===== src/rtl/timer_bridge_pkg.sv =====
// Shared constants for the timer bridge: register offsets, default device
// bases and the aux arbitration FSM encoding.
package timer_bridge_pkg;

  localparam logic [1:0] CTRL   = 2'd0;
  localparam logic [1:0] PRESET = 2'd1;
  localparam logic [1:0] COUNT  = 2'd2;

  localparam logic [31:0] T0_BASE_DEF = 32'h0000_7F00;
  localparam logic [31:0] T1_BASE_DEF = 32'h0000_7F10;

  typedef enum logic [1:0] {
    IDLE = 2'd0,
    WAIT = 2'd1,
    ACK  = 2'd2
  } state_t;

endpackage


===== src/rtl/timer_addr_decode.sv =====
// Maps a byte address onto {valid, timer select, register offset}.
// Each timer occupies a 16-byte aligned window with three word registers.
module timer_addr_decode
  import timer_bridge_pkg::*;
#(
  parameter logic [31:0] T0_BASE = T0_BASE_DEF,
  parameter logic [31:0] T1_BASE = T1_BASE_DEF
) (
  input  logic [31:0] addr,
  output logic        valid,
  output logic        sel,
  output logic [1:0]  inner
);

  logic in_t0;
  logic in_t1;
  logic reg_ok;
  logic unused_byte_lane;

  assign in_t0  = addr[31:4] == T0_BASE[31:4];
  assign in_t1  = addr[31:4] == T1_BASE[31:4];
  assign reg_ok = (addr[3:2] == CTRL) | (addr[3:2] == PRESET) | (addr[3:2] == COUNT);

  assign valid = (in_t0 | in_t1) & reg_ok;
  assign sel   = ~in_t0 & in_t1;
  assign inner = addr[3:2];

  // Accesses are word-wide; the byte lane bits carry no information here.
  assign unused_byte_lane = ^addr[1:0];

endmodule


===== src/rtl/timer_bridge.sv =====
// Bridge from the CPU data port and an aux bus master to two timers.
// The CPU wins by default; a blocked aux request stalls the CPU once after MAX_WAIT.
//
// Aux handshake: aux_req is held with stable fields until the single-cycle
// aux_ack pulse; dropping aux_req before issue abandons the access, and
// aux_rdata/aux_err are only meaningful while aux_ack is high.
module timer_bridge
  import timer_bridge_pkg::*;
#(
  parameter logic [31:0] T0_BASE  = T0_BASE_DEF,
  parameter logic [31:0] T1_BASE  = T1_BASE_DEF,
  parameter int unsigned MAX_WAIT = 4
) (
  input  logic        CLK,
  input  logic        RST,
  input  logic        cpu_req,
  input  logic        cpu_we,
  input  logic [31:0] cpu_addr,
  input  logic [31:0] cpu_wd,
  output logic [31:0] cpu_rd,
  output logic        cpu_hit,
  output logic        cpu_stall,
  input  logic        aux_req,
  input  logic        aux_we,
  input  logic [31:0] aux_addr,
  input  logic [31:0] aux_wd,
  output logic        aux_ack,
  output logic [31:0] aux_rdata,
  output logic        aux_err,
  output logic [1:0]  t0_addr,
  output logic        t0_we,
  output logic [31:0] t0_wd,
  input  logic [31:0] t0_rd,
  output logic [1:0]  t1_addr,
  output logic        t1_we,
  output logic [31:0] t1_wd,
  input  logic [31:0] t1_rd,
  input  logic        t0_irq,
  input  logic        t1_irq,
  output logic [5:0]  hwint,
  output logic [1:0]  dbg_state
);

  state_t     state;
  logic [3:0] wait_cnt;

  logic       cpu_valid, cpu_sel, aux_valid, aux_sel;
  logic [1:0] cpu_inner, aux_inner;
  logic       cpu_raw_hit, at_limit, aux_issue, starve;
  logic       we_any, we_sel;
  logic [31:0] aux_rd_sel;

  timer_addr_decode #(.T0_BASE(T0_BASE), .T1_BASE(T1_BASE)) u_cpu_dec (
    .addr(cpu_addr), .valid(cpu_valid), .sel(cpu_sel), .inner(cpu_inner)
  );

  timer_addr_decode #(.T0_BASE(T0_BASE), .T1_BASE(T1_BASE)) u_aux_dec (
    .addr(aux_addr), .valid(aux_valid), .sel(aux_sel), .inner(aux_inner)
  );

  assign cpu_raw_hit = cpu_req & cpu_valid;
  assign at_limit    = wait_cnt == 4'(MAX_WAIT);

  // Reset gates the issue so an access caught mid-flight never writes.
  always_comb begin
    aux_issue = 1'b0;
    if (!RST && aux_req) begin
      case (state)
        IDLE:    aux_issue = ~cpu_raw_hit;
        WAIT:    aux_issue = ~cpu_raw_hit | at_limit;
        default: aux_issue = 1'b0;
      endcase
    end
  end

  assign starve    = aux_issue & cpu_raw_hit;
  assign cpu_stall = starve;
  assign cpu_hit   = cpu_raw_hit & ~starve;
  assign dbg_state = state;

  always_comb begin
    if (aux_issue) begin
      we_any = aux_we & aux_valid;
      we_sel = aux_sel;
    end else begin
      we_any = cpu_hit & cpu_we;
      we_sel = cpu_sel;
    end
    t0_addr    = aux_issue ? aux_inner : cpu_inner;
    t1_addr    = t0_addr;
    t0_wd      = aux_issue ? aux_wd : cpu_wd;
    t1_wd      = t0_wd;
    t0_we      = we_any & ~we_sel;
    t1_we      = we_any & we_sel;
    cpu_rd     = cpu_hit ? (cpu_sel ? t1_rd : t0_rd) : 32'd0;
    aux_rd_sel = aux_valid ? (aux_sel ? t1_rd : t0_rd) : 32'd0;
  end

  always_ff @(posedge CLK) begin
    if (RST) begin
      state     <= IDLE;
      wait_cnt  <= 4'd0;
      aux_ack   <= 1'b0;
      aux_err   <= 1'b0;
      aux_rdata <= 32'd0;
      hwint     <= 6'd0;
    end else begin
      hwint   <= {4'b0, t1_irq, t0_irq};
      aux_ack <= aux_issue;
      if (aux_issue) begin
        aux_rdata <= aux_rd_sel;
        aux_err   <= ~aux_valid;
      end
      case (state)
        IDLE: begin
          if (aux_issue) begin
            state <= ACK;
          end else if (aux_req) begin
            state    <= WAIT;
            wait_cnt <= 4'd1;
          end
        end
        WAIT: begin
          if (!aux_req) begin
            state    <= IDLE;
            wait_cnt <= 4'd0;
          end else if (aux_issue) begin
            state    <= ACK;
            wait_cnt <= 4'd0;
          end else begin
            wait_cnt <= wait_cnt + 4'd1;
          end
        end
        ACK:     state <= IDLE;
        default: state <= IDLE;
      endcase
    end
  end

endmodule


===== config.mk =====
export PLATFORM = ihp-sg13g2
export DESIGN_NAME = timer_bridge
export DESIGN_NICKNAME = d
export VERILOG_FILES = /design/src/rtl/timer_bridge_pkg.sv /design/src/rtl/timer_addr_decode.sv /design/src/rtl/timer_bridge.sv
export SDC_FILE = /design/constraint.sdc
export NUM_CORES = 1
export LEC_CHECK = 0
export BUFFER_PORTS_ARGS = -buffer_cell sg13g2_buf_1
export CAP_MARGIN = 0
export CORE_MARGIN = 25
export CORE_UTILIZATION = 39
export CTS_CLUSTER_DIAMETER = 120
export CTS_CLUSTER_SIZE = 7
export DETAILED_ROUTE_END_ITERATION = 12
export PLACE_DENSITY = 0.78
export SLEW_MARGIN = 0
export SYNTH_ARGS = -nofsm -noshare
export SYNTH_HDL_FRONTEND = slang
export SYNTH_SLANG_ARGS = --single-unit

===== constraint.sdc =====
create_clock -name CLK -period 3 [get_ports CLK]
set_input_delay 0.45 -clock CLK [delete_from_list [all_inputs] [get_ports CLK]]
set_output_delay 0.45 -clock CLK [all_outputs]
set_load 0.005 [all_outputs]

# [Word-level counts from Yosys, hierarchy flattened]
# Index checks and enable logic that the tools add are counted.
[totals] regBits=46 latchBits=0 mem_bits_rw=0 romBits=0 inputBits=200 output_inout_bits=146 n_memories=0
[op_classes] n_addsub=1 n_mul=0 div=0 n_lt_le_gt_ge=0 eq_ne=14 shifts=0 muxes=20 bitwise=24 reduce_logical=8
[ops] cell="2-to-1 mux 32 bit" n=5
[ops] cell="== test 28 x 11 -> 1 bit (second input constant)" n=4
[ops] cell="2-to-1 mux 4 bit" n=4
[ops] cell="bitwise AND 1 bit" n=11
[ops] cell="2-to-1 mux 2 bit" n=5
[ops] cell="case mux 4 bit (2 select lines)" n=1
[ops] cell="bitwise OR 1 bit" n=7
[ops] cell="== test 2 x 1 -> 1 bit (second input constant)" n=3
[ops] cell="logical NOT 2 bit" n=3
[ops] cell="inequality test 3 bit (second input constant)" n=2
[ops] cell="inverter 1 bit" n=6
[ops] cell="adder 4 x 1 -> 4 bit (second input constant)" n=1
[ops] cell="== test 2 bit (second input constant)" n=2
[ops] cell="== test 4 x 3 -> 1 bit (second input constant)" n=1
[ops] cell="inequality test 2 bit (second input constant)" n=2
[ops] cell="case mux 2 bit (2 select lines)" n=1
[ops] cell="2-to-1 mux 1 bit" n=3
[ops] cell="AND reduction 3 bit" n=1
[ops] cell="case mux 1 bit (2 select lines)" n=1
[ops] cell="AND reduction 2 bit" n=1
[ops] cell="nonzero test 2 bit" n=1
[ops] cell="logical AND 1 bit" n=1
[ops] cell="logical NOT 1 bit" n=1

# [Logic depth before layout (Yosys ltp)]
# Gate-level depths: netlist (run 1).
[depth] word_depth=15 ltp_mapped=9 ltp_nobuf=7

# [Hierarchy]
# Synthesis (run 1) repeated with hierarchy kept, for this count alone.
[hier_totals] cells_unflattened=534 hier_area_um2=6903.8
[by_module_without_submodules] module="timer_bridge" n_inst=1 cells_each=492 area_per_inst_um2=6511.8
[by_module_without_submodules] module="timer_addr_decode" n_inst=2 cells_each=21 area_per_inst_um2=196.0

# [Worst setup path before layout (run 1)]
# OpenSTA, ideal clock, no wires.
[synth_path] path_type="input to output" startpoint="input port cpu_addr[25]" endpoint="output port t1_wd[10]" t_arrival_ps=1633 required_time_ps=2550 path_slack_ps=917 cell_stages=9 path_buffers=3 path_cell_list="nor4_2 -> nand4_1 -> nor4_2 -> a21o_1 -> buf_8 -> inv_16 -> buf_16 -> mux2_1 -> buf_1"
[synth_between] elab_chain_cells=9 word_cells_on_any_way=10 classes_between="eq/ne (2); mux (3); bitwise (5)"
[synth_rtl] item="start: declaration" line_no="timer_bridge.sv:18" rtl="input logic [31:0] cpu_addr,"
[synth_rtl] item="== test 28 x 11 -> 1 bit (on tied branches)" line_no="timer_addr_decode.sv:20, timer_addr_decode.sv:21"
[synth_rtl] item="bitwise OR 1 bit (*)" line_no="timer_addr_decode.sv:24" rtl="assign valid = (in_t0 | in_t1) & reg_ok;"
[synth_rtl] item="bitwise AND 1 bit (*)" line_no="timer_addr_decode.sv:24"
[synth_rtl] item="bitwise AND 1 bit (*)" line_no="timer_bridge.sv:61" rtl="assign cpu_raw_hit = cpu_req & cpu_valid;"
[synth_rtl] item="inverter 1 bit (*)" line_no="timer_bridge.sv:69, timer_bridge.sv:70"
[synth_rtl] item="bitwise OR 1 bit" line_no="timer_bridge.sv:70" rtl="WAIT: aux_issue = ~cpu_raw_hit | at_limit;"
[synth_rtl] item="case mux 1 bit (2 select lines) (*)" line_no="timer_bridge.sv:68" rtl="case (state)"
[synth_rtl] item="2-to-1 mux 1 bit (*)" line_no="timer_bridge.sv:67" rtl="if (!RST && aux_req) begin"
[synth_rtl] item="2-to-1 mux 32 bit (*)" line_no="timer_bridge.sv:91" rtl="t0_wd = aux_issue ? aux_wd : cpu_wd;"
[synth_rtl] item="end: declaration" line_no="timer_bridge.sv:36" rtl="output logic [31:0] t1_wd,"
# Mark *: on every way between the ends. The rest lies on a longest branch, timed or not.

# [Final worst setup path (run 1)]
[layout_path] startpoint="input port cpu_addr[25]" endpoint="output port t1_wd[8]"
# The elaborated chain is that of the path after synthesis.

==> out/results.txt, run 1 <==
Hold Path Class: reg -> reg
R2r worst-path depth: 9
Cell family with most CP delay: buffers and inverters
Worst Clk Skew: 0.00770 ns
Hold_ws: 0.297 ns
Site Rows: 34
DR pass1 iterations: 4
Boundary Pins: 346
Pwr dens: 137 mW/mm²
Remaining global-route overflow: 0
Kind of critical path: in -> out
Max Cap Violations: 0
Detailed placer's ending HPWL: 24900 µm
Crit path required time: 2.55 ns
Cell Count, Final, Fillers Out: 869
Most used cell, CP: buf_1
# hold bufs at CTS: 0
CTS sink cnt: 42
Final setup violation count: 0
Flop2flop setup slack: 1.20 ns
RSZ-0062 raised after global routing: no
Synth Warn #: 1
Peak supply drop: 7.05 mV
Routed length per instance: 31.6 µm
ANT cells: 0
DRC viols: 0
Depth of the CTS H-tree: 3
N_taps: 0
CTS tree: done
First-pass GRT wire length: 39000 µm
Seq/Total Area, Yosys: 31.2%
Share of cells above drive strength 1: 1.73%
Via count of the first global-routing pass: 4741
# resized after CTS: 0
Crit path buf inv count: 5
CP endpoint: t1_wd[8]
DR vias: 4552
LEAKAGE: 496 nW
Initial core utilization: 39.7%
CTS clk-pin slew, worst paths: 0.04 ns
Dpl cell area: 0.00891 mm²
Crit-path cells: buf_1, nor4_2, nand4_1, nor4_2, a21o_1, inv_16, buf_1, buf_1, mux2_1, buf_1
Outcome: finished clean
Height of the chip: 180 µm
Post-Syn Area: 0.00660 mm²
Area occupied by multi-input gates: 0.00362 mm²
Metal3 usage in global routing: 19.1%
Metal4 Resource Use GR: 0.405%
Main synth FF type: dfrbpq_1
I/O Buffers: 337
WP depth: 10
TNS Setup: 0 ns
Gr busiest metal: Metal2
Placed insts: 854
Post-Synthesis Cells: 500
Die Area: 0.0324 mm²
Final Hold Vio Count: 0
Worst-margin pin slew: 0.369 ns
RR Startpoint: wait_cnt[0]
Max clock buf depth: 2
GR Util All Layers: 11.1%
CP endpoint kind: primary output
Worst r2r dst: aux_rdata[16]
GR Util Metal2: 25.6%
Final ANT Viol Nets: 0
Worst-Skew Late Latency: 0.23 ns
Post-synthesis register bit count: 42
Max transition margin: 85.3%
Final wirelength: 27500 µm
Crit path largest cell delay: 0.30 ns
Synth unique cells: 31
Max-fanout violation count: 0
Crit start category: input pin
Slowest cell on crit path: a21o_1
Fmax: 396 MHz
Initial antenna violation count: 0
Synth-to-layout area growth: 37.3%
Worst Path Max Fanout: 7
RD Place Congestion: 0.749
First DRT Iteration DRCs: 239
Final nets: 1065
Pins Over Slew Limit: 0
Die width: 180 µm
Seq. cell area: 0.00206 mm²
Syn avg cell area: 13.2 µm²
Setup bufs post-CTS: 0
Worst Path Arrival: 2.08 ns
Num CTS Buffers: 9
Period utilisation layout: 84.2%
Largest net degree at the start of global routing: 9
Root buf cell: buf_4
Finished Cell Area: 0.00907 mm²
Core footprint: 0.0167 mm²
Tmin final: 2.53 ns
Drt via density: 5.24
Setup crit start: cpu_addr[25]
Layout fillers: 1048
-- cell families after synthesis --
group / count (synthesis) / synth area share [%]
AO/OA/AOI/OAI: 75 / 10.5
XOR/XNOR: 1 / 0.220
multiplexers: 34 / 9.34
other: 2 / 0.220
flip-flops: 42 / 31.2
AND/OR/NAND/NOR: 260 / 34.7
buffers and inverters: 86 / 13.8
-- metal layers --
layer	wire, µm	vias to the layer above	share of wire, %
Metal4	882	0	3.2
Metal1	-	2379	-
Metal5	0	-	0
Metal2	12900	2042	47
Metal3	13700	131	50
-- area by class of cell --
cell class | instances | area share [%]
timing repair buffer | 388 | 31.1
inverter | 8 | 0.800
sequential | 42 | 22.7
tie | 46 | 3.68
clock buffer | 9 | 1.44
multi-input combinational | 370 | 39.9
clock inverter | 6 | 0.360
-- report_power, final --
| group | internal, W | switching, W |
|---|---|---|
| registers | 0.000759 | 0.000000812 |
| logic | 0.000111 | 0.000121 |
| clock network | 0.000116 | 0.000137 |
-- sequential cells by signal, summed over array words and instances, names as in the netlist --
register,flops
aux_ack,1
aux_rdata,32
hwint,2
aux_err,1
wait_cnt,4
dbg_state,2
-- worst min-delay path, stage by stage, from the launching register on --
cell      delay, ns
dfrbpq_1       0.18
nand3b_1       0.05
o21ai_1        0.04
-- layout by cell type (no fill, tap or decap), types with 2 or more instances in the layout --
cell and count:
and2_1 2, dfrbpq_1 42, o21ai_1 4, nand2_1 107
buf_2 2, nor4_1 7, tiehi 42, and4_1 3
buf_1 386, tielo 4, nor4_2 2, nand3_1 7
a21oi_1 67, nand4_1 38, inv_1 13, nor2_1 7
buf_4 9, nor2b_1 6, nor3_1 3, and3_1 2
a21o_1 3, mux2_1 34, nand2b_1 37, or2_1 36
-- metrics by stage --
step	setup WS, ns	total power [W]	util, %
final	0.473	0.00125	54.4
after global routing	0.334	0.00130	54.4
after CTS	0.463	0.00126	54.4
after global placement	0.503	0.000998	53.5
after detailed placement	0.467	0.00100	53.5
after floorplan	0.917	0.000901	-
-- worst min path at each step --
stage                             start             to  cells after the start
after floorplan             wait_cnt[2]    wait_cnt[2]                      2
after global placement          aux_err        aux_err                      2
after detailed placement   aux_rdata[2]   aux_rdata[2]                      2
after CTS                  aux_rdata[3]   aux_rdata[3]                      2
after global routing      aux_rdata[21]  aux_rdata[21]                      2
final                           aux_err        aux_err                      2
-- Yosys cell counts (4+ instances only) --
cell,instances,share of area (%)
nand2_1,107,12
a21oi_1,67,9.2
buf_1,64,7.0
dfrbpq_1,42,31
nand4_1,38,6.3
nand2b_1,37,5.1
or2_1,36,4.9
mux2_1,34,9.3
buf_8,7,2.5
inv_1,7,0.58
nand3_1,7,0.96
nor2_1,7,0.77
nor4_1,7,1.2
nor2b_1,6,0.82
buf_16,4,2.7
o21ai_1,4,0.55
(Power assumes the default switching activity.)
==> run 2, diff against run 1 <==
clock period = 2.4 ns   (was 3 ns; I/O delays follow)
==> run 2 against run 1 <==
Net effect: cell count is 0.69% higher; setup slack worse by 0.24 ns; clock power is 24% higher; sequential cell count stayed put; power is 25% higher; combinational power is 27% higher; critical endpoint is now t0_wd[16]; largest cell class unchanged; highest routed layer unchanged.
==> out/results.txt, run 2 (synthesis gave the netlist of run 1 again) <==
Outcome: finished clean (unchanged)
CP endpoint kind: primary output (unchanged)
Crit path required time: 2.04 ns (was 2.55 ns)
Largest net degree at the start of global routing: 9 (unchanged)
Period utilisation layout: 90.4%
Crit path buf inv count: 4 (was 5)
I/O Buffers: 337 (unchanged)
Setup bufs post-CTS: 0 (unchanged)
Worst Path Arrival: 1.81 ns (was 2.08 ns)
Biggest regs: aux_rdata x32, wait_cnt x4 (unchanged)
Switching Share: 20.8% (about the same)
Combinational share of power: 18.8% (was 18.7%)
DR pass1 iterations: 4 (unchanged)
Tmin final: 2.17 ns
ANT cells: 0 (unchanged)
N_taps: 0 (unchanged)
Flop pwr share: 60.9% (about the same)
Max reg flops: 32 (unchanged)
Max-fanout violation count: 0 (unchanged)
Clk pwr share: 20.3% (was 20.4%)
CTS sink cnt: 42 (unchanged)
Boundary Pins: 346 (unchanged)
Final wirelength: 27400 µm (was 27500 µm)
Slowest cell on crit path: a21o_2 (was a21o_1)
Worst Path Max Fanout: 8 (was 7)
Initial core utilization: 39.7% (unchanged)
Highest-count cells in the layout ignoring fill and taps: buf_1, nand2_1, a21oi_1, dfrbpq_1, tiehi (unchanged)
RSZ-0062 raised after global routing: no (unchanged)
Remaining global-route overflow: 0 (unchanged)
Most used cell, CP: buf_1 (unchanged)
Via count of the first global-routing pass: 4750 (was 4741)
Kind of critical path: in -> out (unchanged)
Cell family with most CP delay: simple AND/OR/NAND/NOR gates (was buffers and inverters)
Worst-margin pin slew: 0.293 ns (was 0.369 ns)
Area occupied by multi-input gates: 0.00362 mm² (about the same)
Pwr dens: 171 mW/mm² (was 137 mW/mm²)
Max clock buf depth: 2 (unchanged)
Routed length per instance: 31.3 µm (was 31.6 µm)
Layout fillers: 1026 (was 1048)
Pins Over Slew Limit: 0 (unchanged)
Final Hold Vio Count: 0 (unchanged)
First-pass GRT wire length: 39100 µm (was 39000 µm)
Crit path largest cell delay: 0.25 ns (was 0.30 ns)
Die Area: 0.0324 mm² (unchanged)
Synth-to-layout area growth: 38.0% (was 37.3%)
CTS tree: done (unchanged)
Hold Path Class: in -> reg (was reg -> reg)
Drt via density: 5.19 (was 5.24)
Height of the chip: 180 µm (unchanged)
Initial antenna violation count: 0 (unchanged)
Max transition margin: 88.3% (was 85.3%)
Max Cap Violations: 0 (unchanged)
Share of cells above drive strength 1: 2.06% (was 1.73%)
Die width: 180 µm (unchanged)
Site Rows: 34 (unchanged)
Hold_ws: 0.274 ns (was 0.297 ns)
Crit start category: input pin (unchanged)
CTS clk-pin slew, worst paths: 0.04 ns (about the same)
Num CTS Buffers: 9 (unchanged)
Final setup violation count: 0 (unchanged)
TNS Setup: 0 ns (unchanged)
Most common cell after layout, fill and taps aside: buf_1 (unchanged)
P_int: 0.00123 W (was 0.000986 W)
RD Place Congestion: 0.737 (was 0.749)
Worst-Skew Late Latency: 0.23 ns (about the same)
Top reg by flops: aux_rdata (unchanged)
Final nets: 1071 (was 1065)
Final ANT Viol Nets: 0 (unchanged)
DR vias: 4544 (was 4552)
Seq. cell area: 0.00206 mm² (unchanged)
Root buf cell: buf_4 (unchanged)
NetSw: 0.000325 W (was 0.000259 W)
Depth of the CTS H-tree: 3 (unchanged)
DRC viols: 0 (unchanged)
Fmax: 461 MHz
Peak supply drop: 5.55 mV (was 7.05 mV)
GR Util All Layers: 11.1% (about the same)
Crit-path cells: buf_1, nor4_2, nand4_1, nor4_2, a21o_2, inv_16, buf_1, mux2_1, buf_1 (was buf_1, nor4_2, nand4_1, nor4_2, a21o_1, inv_16, buf_1, buf_1, mux2_1, buf_1)
Worst Clk Skew: 0.00579 ns (was 0.00770 ns)
Detailed placer's ending HPWL: 25000 µm (was 24900 µm)
Core footprint: 0.0167 mm² (unchanged)
First DRT Iteration DRCs: 274 (was 239)
LEAKAGE: 495 nW (was 496 nW)
Tot Pwr: 0.00156 W (was 0.00125 W)
run 2: cell types whose count changed in the layout (fill, tap and decap cells not counted):
cell,before,now
a21o_2,0,1
a21o_1,3,2
buf_2,2,4
buf_1,386,390
run 2: power by group through the flow:
| stage | sequential, W | combinational, W | clock [W] |
|---|---|---|---|
| floorplan | 0.000962 | 0.000164 | 0 |
| global placement | 0.000962 | 0.000286 | 0 |
| global route | 0.000948 | 0.000323 | 0.000358 |
| finish | 0.000950 | 0.000294 | 0.000316 |
| detailed placement | 0.000962 | 0.000289 | 0 |
| CTS | 0.000949 | 0.000291 | 0.000329 |
run 2: final timing paths:
check	from	to	slack [ns]	cells past startpoint
max	cpu_addr[25]	t0_wd[16]	0.23	9
min	t1_irq	hwint[1]	0.27	2
max reg2reg	wait_cnt[0]	aux_rdata[12]	0.70	9
min reg2reg	aux_rdata[18]	aux_rdata[18]	0.30	2
run 2: layer usage:
| metal | up-vias | GRT usage [%] | wire length (µm) |
|---|---|---|---|
| Metal1 | 2383 | - | - |
| Metal2 | 2063 | 26.3 | 12700 |
| Metal3 | 98 | 18.8 | 13700 |
| Metal4 | 0 | 0.243 | 1010 |
| Metal5 | - | 0 | 0 |
run 2: what timing repair did:
| item | CTS | global route |
|---|---|---|
| resized for setup | 0 | 1 |
| hold buffers | 0 | 0 |
| setup endpoints to repair | 0 | 5 |
run 2: final cells by class:
type / instances / area share [%]
tie cells: 46 / 3.66
flip-flops and latches: 42 / 22.6
multi-input cells: 370 / 39.7
clock buffers: 9 / 1.43
clock inverters: 6 / 0.358
inverters: 8 / 0.796
repair buffers: 394 / 31.4
run 2: metrics by stage:
stage,setup slack [ns],cell area (µm²),util [%],instances
2_1_floorplan,0.497,6920,-,544
3_3_place_gp,0.141,8950,53.7,860
3_5_place_dp,0.126,8950,53.7,860
4_1_cts,0.115,9120,54.7,875
5_1_grt,0.0620,9120,54.7,875
6_report,0.231,9120,54.7,875
==> run 3, diff against run 2 <==
PLACE_DENSITY = 0.85   (was 0.78)
==> run 3 against run 2 <==
Net effect: sequential cell count stayed put; sequential power hardly changed; largest power group unchanged; setup slack worse by 0.033 ns; critical path type unchanged; clock skew is 0.0011 ns higher; maximum frequency is 1.5% lower; core utilization is 0.21 points higher.
==> out/results.txt, run 3 (synthesis gave the netlist of run 1 again) <==
RSZ-0062 raised after global routing: no (unchanged)
CTS sink cnt: 42 (unchanged)
Num CTS Buffers: 9 (unchanged)
Most common cell after layout, fill and taps aside: buf_1 (unchanged)
Hold_ws: 0.271 ns (was 0.274 ns)
CP endpoint kind: primary output (unchanged)
Synth-to-layout area growth: 38.6% (was 38.0%)
Max reg flops: 32 (unchanged)
CP endpoint: t0_wd[26] (was t0_wd[16])
Metal4 Resource Use GR: 0.149% (was 0.243%)
N_taps: 0 (unchanged)
Max Cap Violations: 0 (unchanged)
Die width: 180 µm (unchanged)
Final nets: 1071 (unchanged)
DRC viols: 0 (unchanged)
Remaining global-route overflow: 0 (unchanged)
Metal3 usage in global routing: 18.5% (was 18.8%)
Kind of critical path: in -> out (unchanged)
Boundary Pins: 346 (unchanged)
Cell Count, Final, Fillers Out: 875 (unchanged)
Final setup violation count: 0 (unchanged)
Crit path required time: 2.04 ns (about the same)
GR Util All Layers: 10.5% (was 11.1%)
Period utilisation layout: 91.8% (was 90.4%)
Worst Path Arrival: 1.84 ns (was 1.81 ns)
Setup crit start: cpu_addr[25] (unchanged)
Final wirelength: 26100 µm (was 27400 µm)
Via count of the first global-routing pass: 4521 (was 4750)
Clk pwr share: 20.2% (was 20.3%)
Switching Share: 20.3% (was 20.8%)
First DRT Iteration DRCs: 217 (was 274)
CTS clk-pin slew, worst paths: 0.04 ns (about the same)
Wire length on Metal4: 481 µm (was 1010 µm)
Max clock buf depth: 2 (unchanged)
Flop pwr share: 61.4% (was 60.9%)
Max-fanout violation count: 0 (unchanged)
Max transition margin: 88.0% (was 88.3%)
NetSw: 0.000314 W (was 0.000325 W)
# hold bufs at CTS: 0 (unchanged)
Worst r2r dst: aux_rdata[11] (was aux_rdata[12])
# resized after CTS: 0 (unchanged)
Hold Path Class: in -> reg (unchanged)
DR pass1 iterations: 5 (was 4)
Setup bufs post-CTS: 0 (unchanged)
Final ANT Viol Nets: 0 (unchanged)
Placed insts: 860 (unchanged)
Dpl cell area: 0.00899 mm² (was 0.00895 mm²)
Outcome: finished clean (unchanged)
RD Place Congestion: 0.717 (was 0.737)
Site Rows: 34 (unchanged)
DR vias: 4402 (was 4544)
I/O Buffers: 337 (unchanged)
P_int: 0.00123 W (about the same)
Flop2flop setup slack: 0.52 ns (was 0.70 ns)
Pwr dens: 169 mW/mm² (was 171 mW/mm²)
TNS Setup: 0 ns (unchanged)
Worst-Skew Late Latency: 0.24 ns (was 0.23 ns)
Finished Cell Area: 0.00915 mm² (was 0.00912 mm²)
Core footprint: 0.0167 mm² (unchanged)
Detailed placer's ending HPWL: 23800 µm (was 25000 µm)
Combinational share of power: 18.5% (was 18.8%)
Initial core utilization: 39.7% (unchanged)
RR Startpoint: wait_cnt[0] (unchanged)
R2r worst-path depth: 10 (was 9)
Pins Over Slew Limit: 0 (unchanged)
Drt via density: 5.03 (was 5.19)
First-pass GRT wire length: 37100 µm (was 39100 µm)
Worst Path Max Fanout: 8 (unchanged)
WL Metal2: 12300 µm (was 12700 µm)
Peak supply drop: 2.10 mV (was 5.55 mV)
Final Hold Vio Count: 0 (unchanged)
Crit start category: input pin (unchanged)
Tmin final: 2.20 ns (was 2.17 ns)
CTS tree: done (unchanged)
ANT cells: 0 (unchanged)
LEAKAGE: 501 nW (was 495 nW)
Largest net degree at the start of global routing: 9 (unchanged)
Biggest regs: aux_rdata x32, wait_cnt x4 (unchanged)
Top reg by flops: aux_rdata (unchanged)
Highest-count cells in the layout ignoring fill and taps: buf_1, nand2_1, a21oi_1, dfrbpq_1, tiehi (unchanged)
Share of cells above drive strength 1: 2.06% (unchanged)
Gr busiest metal: Metal2 (unchanged)
Depth of the CTS H-tree: 3 (unchanged)
Initial antenna violation count: 0 (unchanged)
Root buf cell: buf_4 (unchanged)
Worst-margin pin slew: 0.301 ns (was 0.293 ns)
Metal3 wire len: 13300 µm (was 13700 µm)
Tot Pwr: 0.00155 W (was 0.00156 W)
Worst Clk Skew: 0.00691 ns (was 0.00579 ns)
Routed length per instance: 29.9 µm (was 31.3 µm)
Die Area: 0.0324 mm² (unchanged)
Height of the chip: 180 µm (unchanged)
Fmax: 454 MHz (was 461 MHz)
GR Util Metal2: 23.9% (was 26.3%)
[run 3: area by class of cell]
| cell class | instances | area (µm²) |
|---|---|---|
| repair buffers | 394 | 2900 |
| fillers | 998 | 7500 |
| flip-flops and latches | 42 | 2060 |
| clock buffers | 9 | 131 |
| clock inverters | 6 | 32.7 |
| inverters | 8 | 72.6 |
| multi-input cells | 370 | 3620 |
| tie cells | 46 | 334 |
[run 3: worst min path at each step]
stage	startpoint	to	slack, ns	cells past startpoint
after floorplan	wait_cnt[2]	wait_cnt[2]	0.27	2
after global placement	aux_rdata[29]	aux_rdata[29]	0.28	2
after detailed placement	wait_cnt[2]	wait_cnt[2]	0.29	2
after CTS	t1_irq	hwint[1]	0.25	2
after global routing	t0_irq	hwint[0]	0.24	2
final	t1_irq	hwint[1]	0.27	2
[run 3: worst max-delay path: stages]
cell and delay (ns):
buf_1 0.06, nor4_2 0.14, nand4_1 0.19, nor4_2 0.19
a21o_1 0.29, inv_16 0.07, buf_1 0.12, buf_2 0.16
mux2_1 0.17, buf_1 0.10
[run 3: routing by layer]
layer	vias up	part of all wire, %
Metal3	87	51
Metal2	1925	47
Metal5	-	0
Metal1	2390	-
Metal4	0	1.8
[run 3: power groups by stage]
stage | clock (W) | sequential (W) | combinational [W]
floorplan | 0 | 0.000962 | 0.000164
global placement | 0 | 0.000962 | 0.000279
detailed placement | 0 | 0.000962 | 0.000283
CTS | 0.000323 | 0.000949 | 0.000284
global route | 0.000357 | 0.000948 | 0.000315
finish | 0.000312 | 0.000950 | 0.000286
[run 3: through the flow]
step | util, % | setup slack [ns]
2_1_floorplan | - | 0.497
3_3_place_gp | 54.0 | 0.228
3_5_place_dp | 54.0 | 0.203
4_1_cts | 54.9 | 0.201
5_1_grt | 54.9 | 0.0350
6_report | 54.9 | 0.198
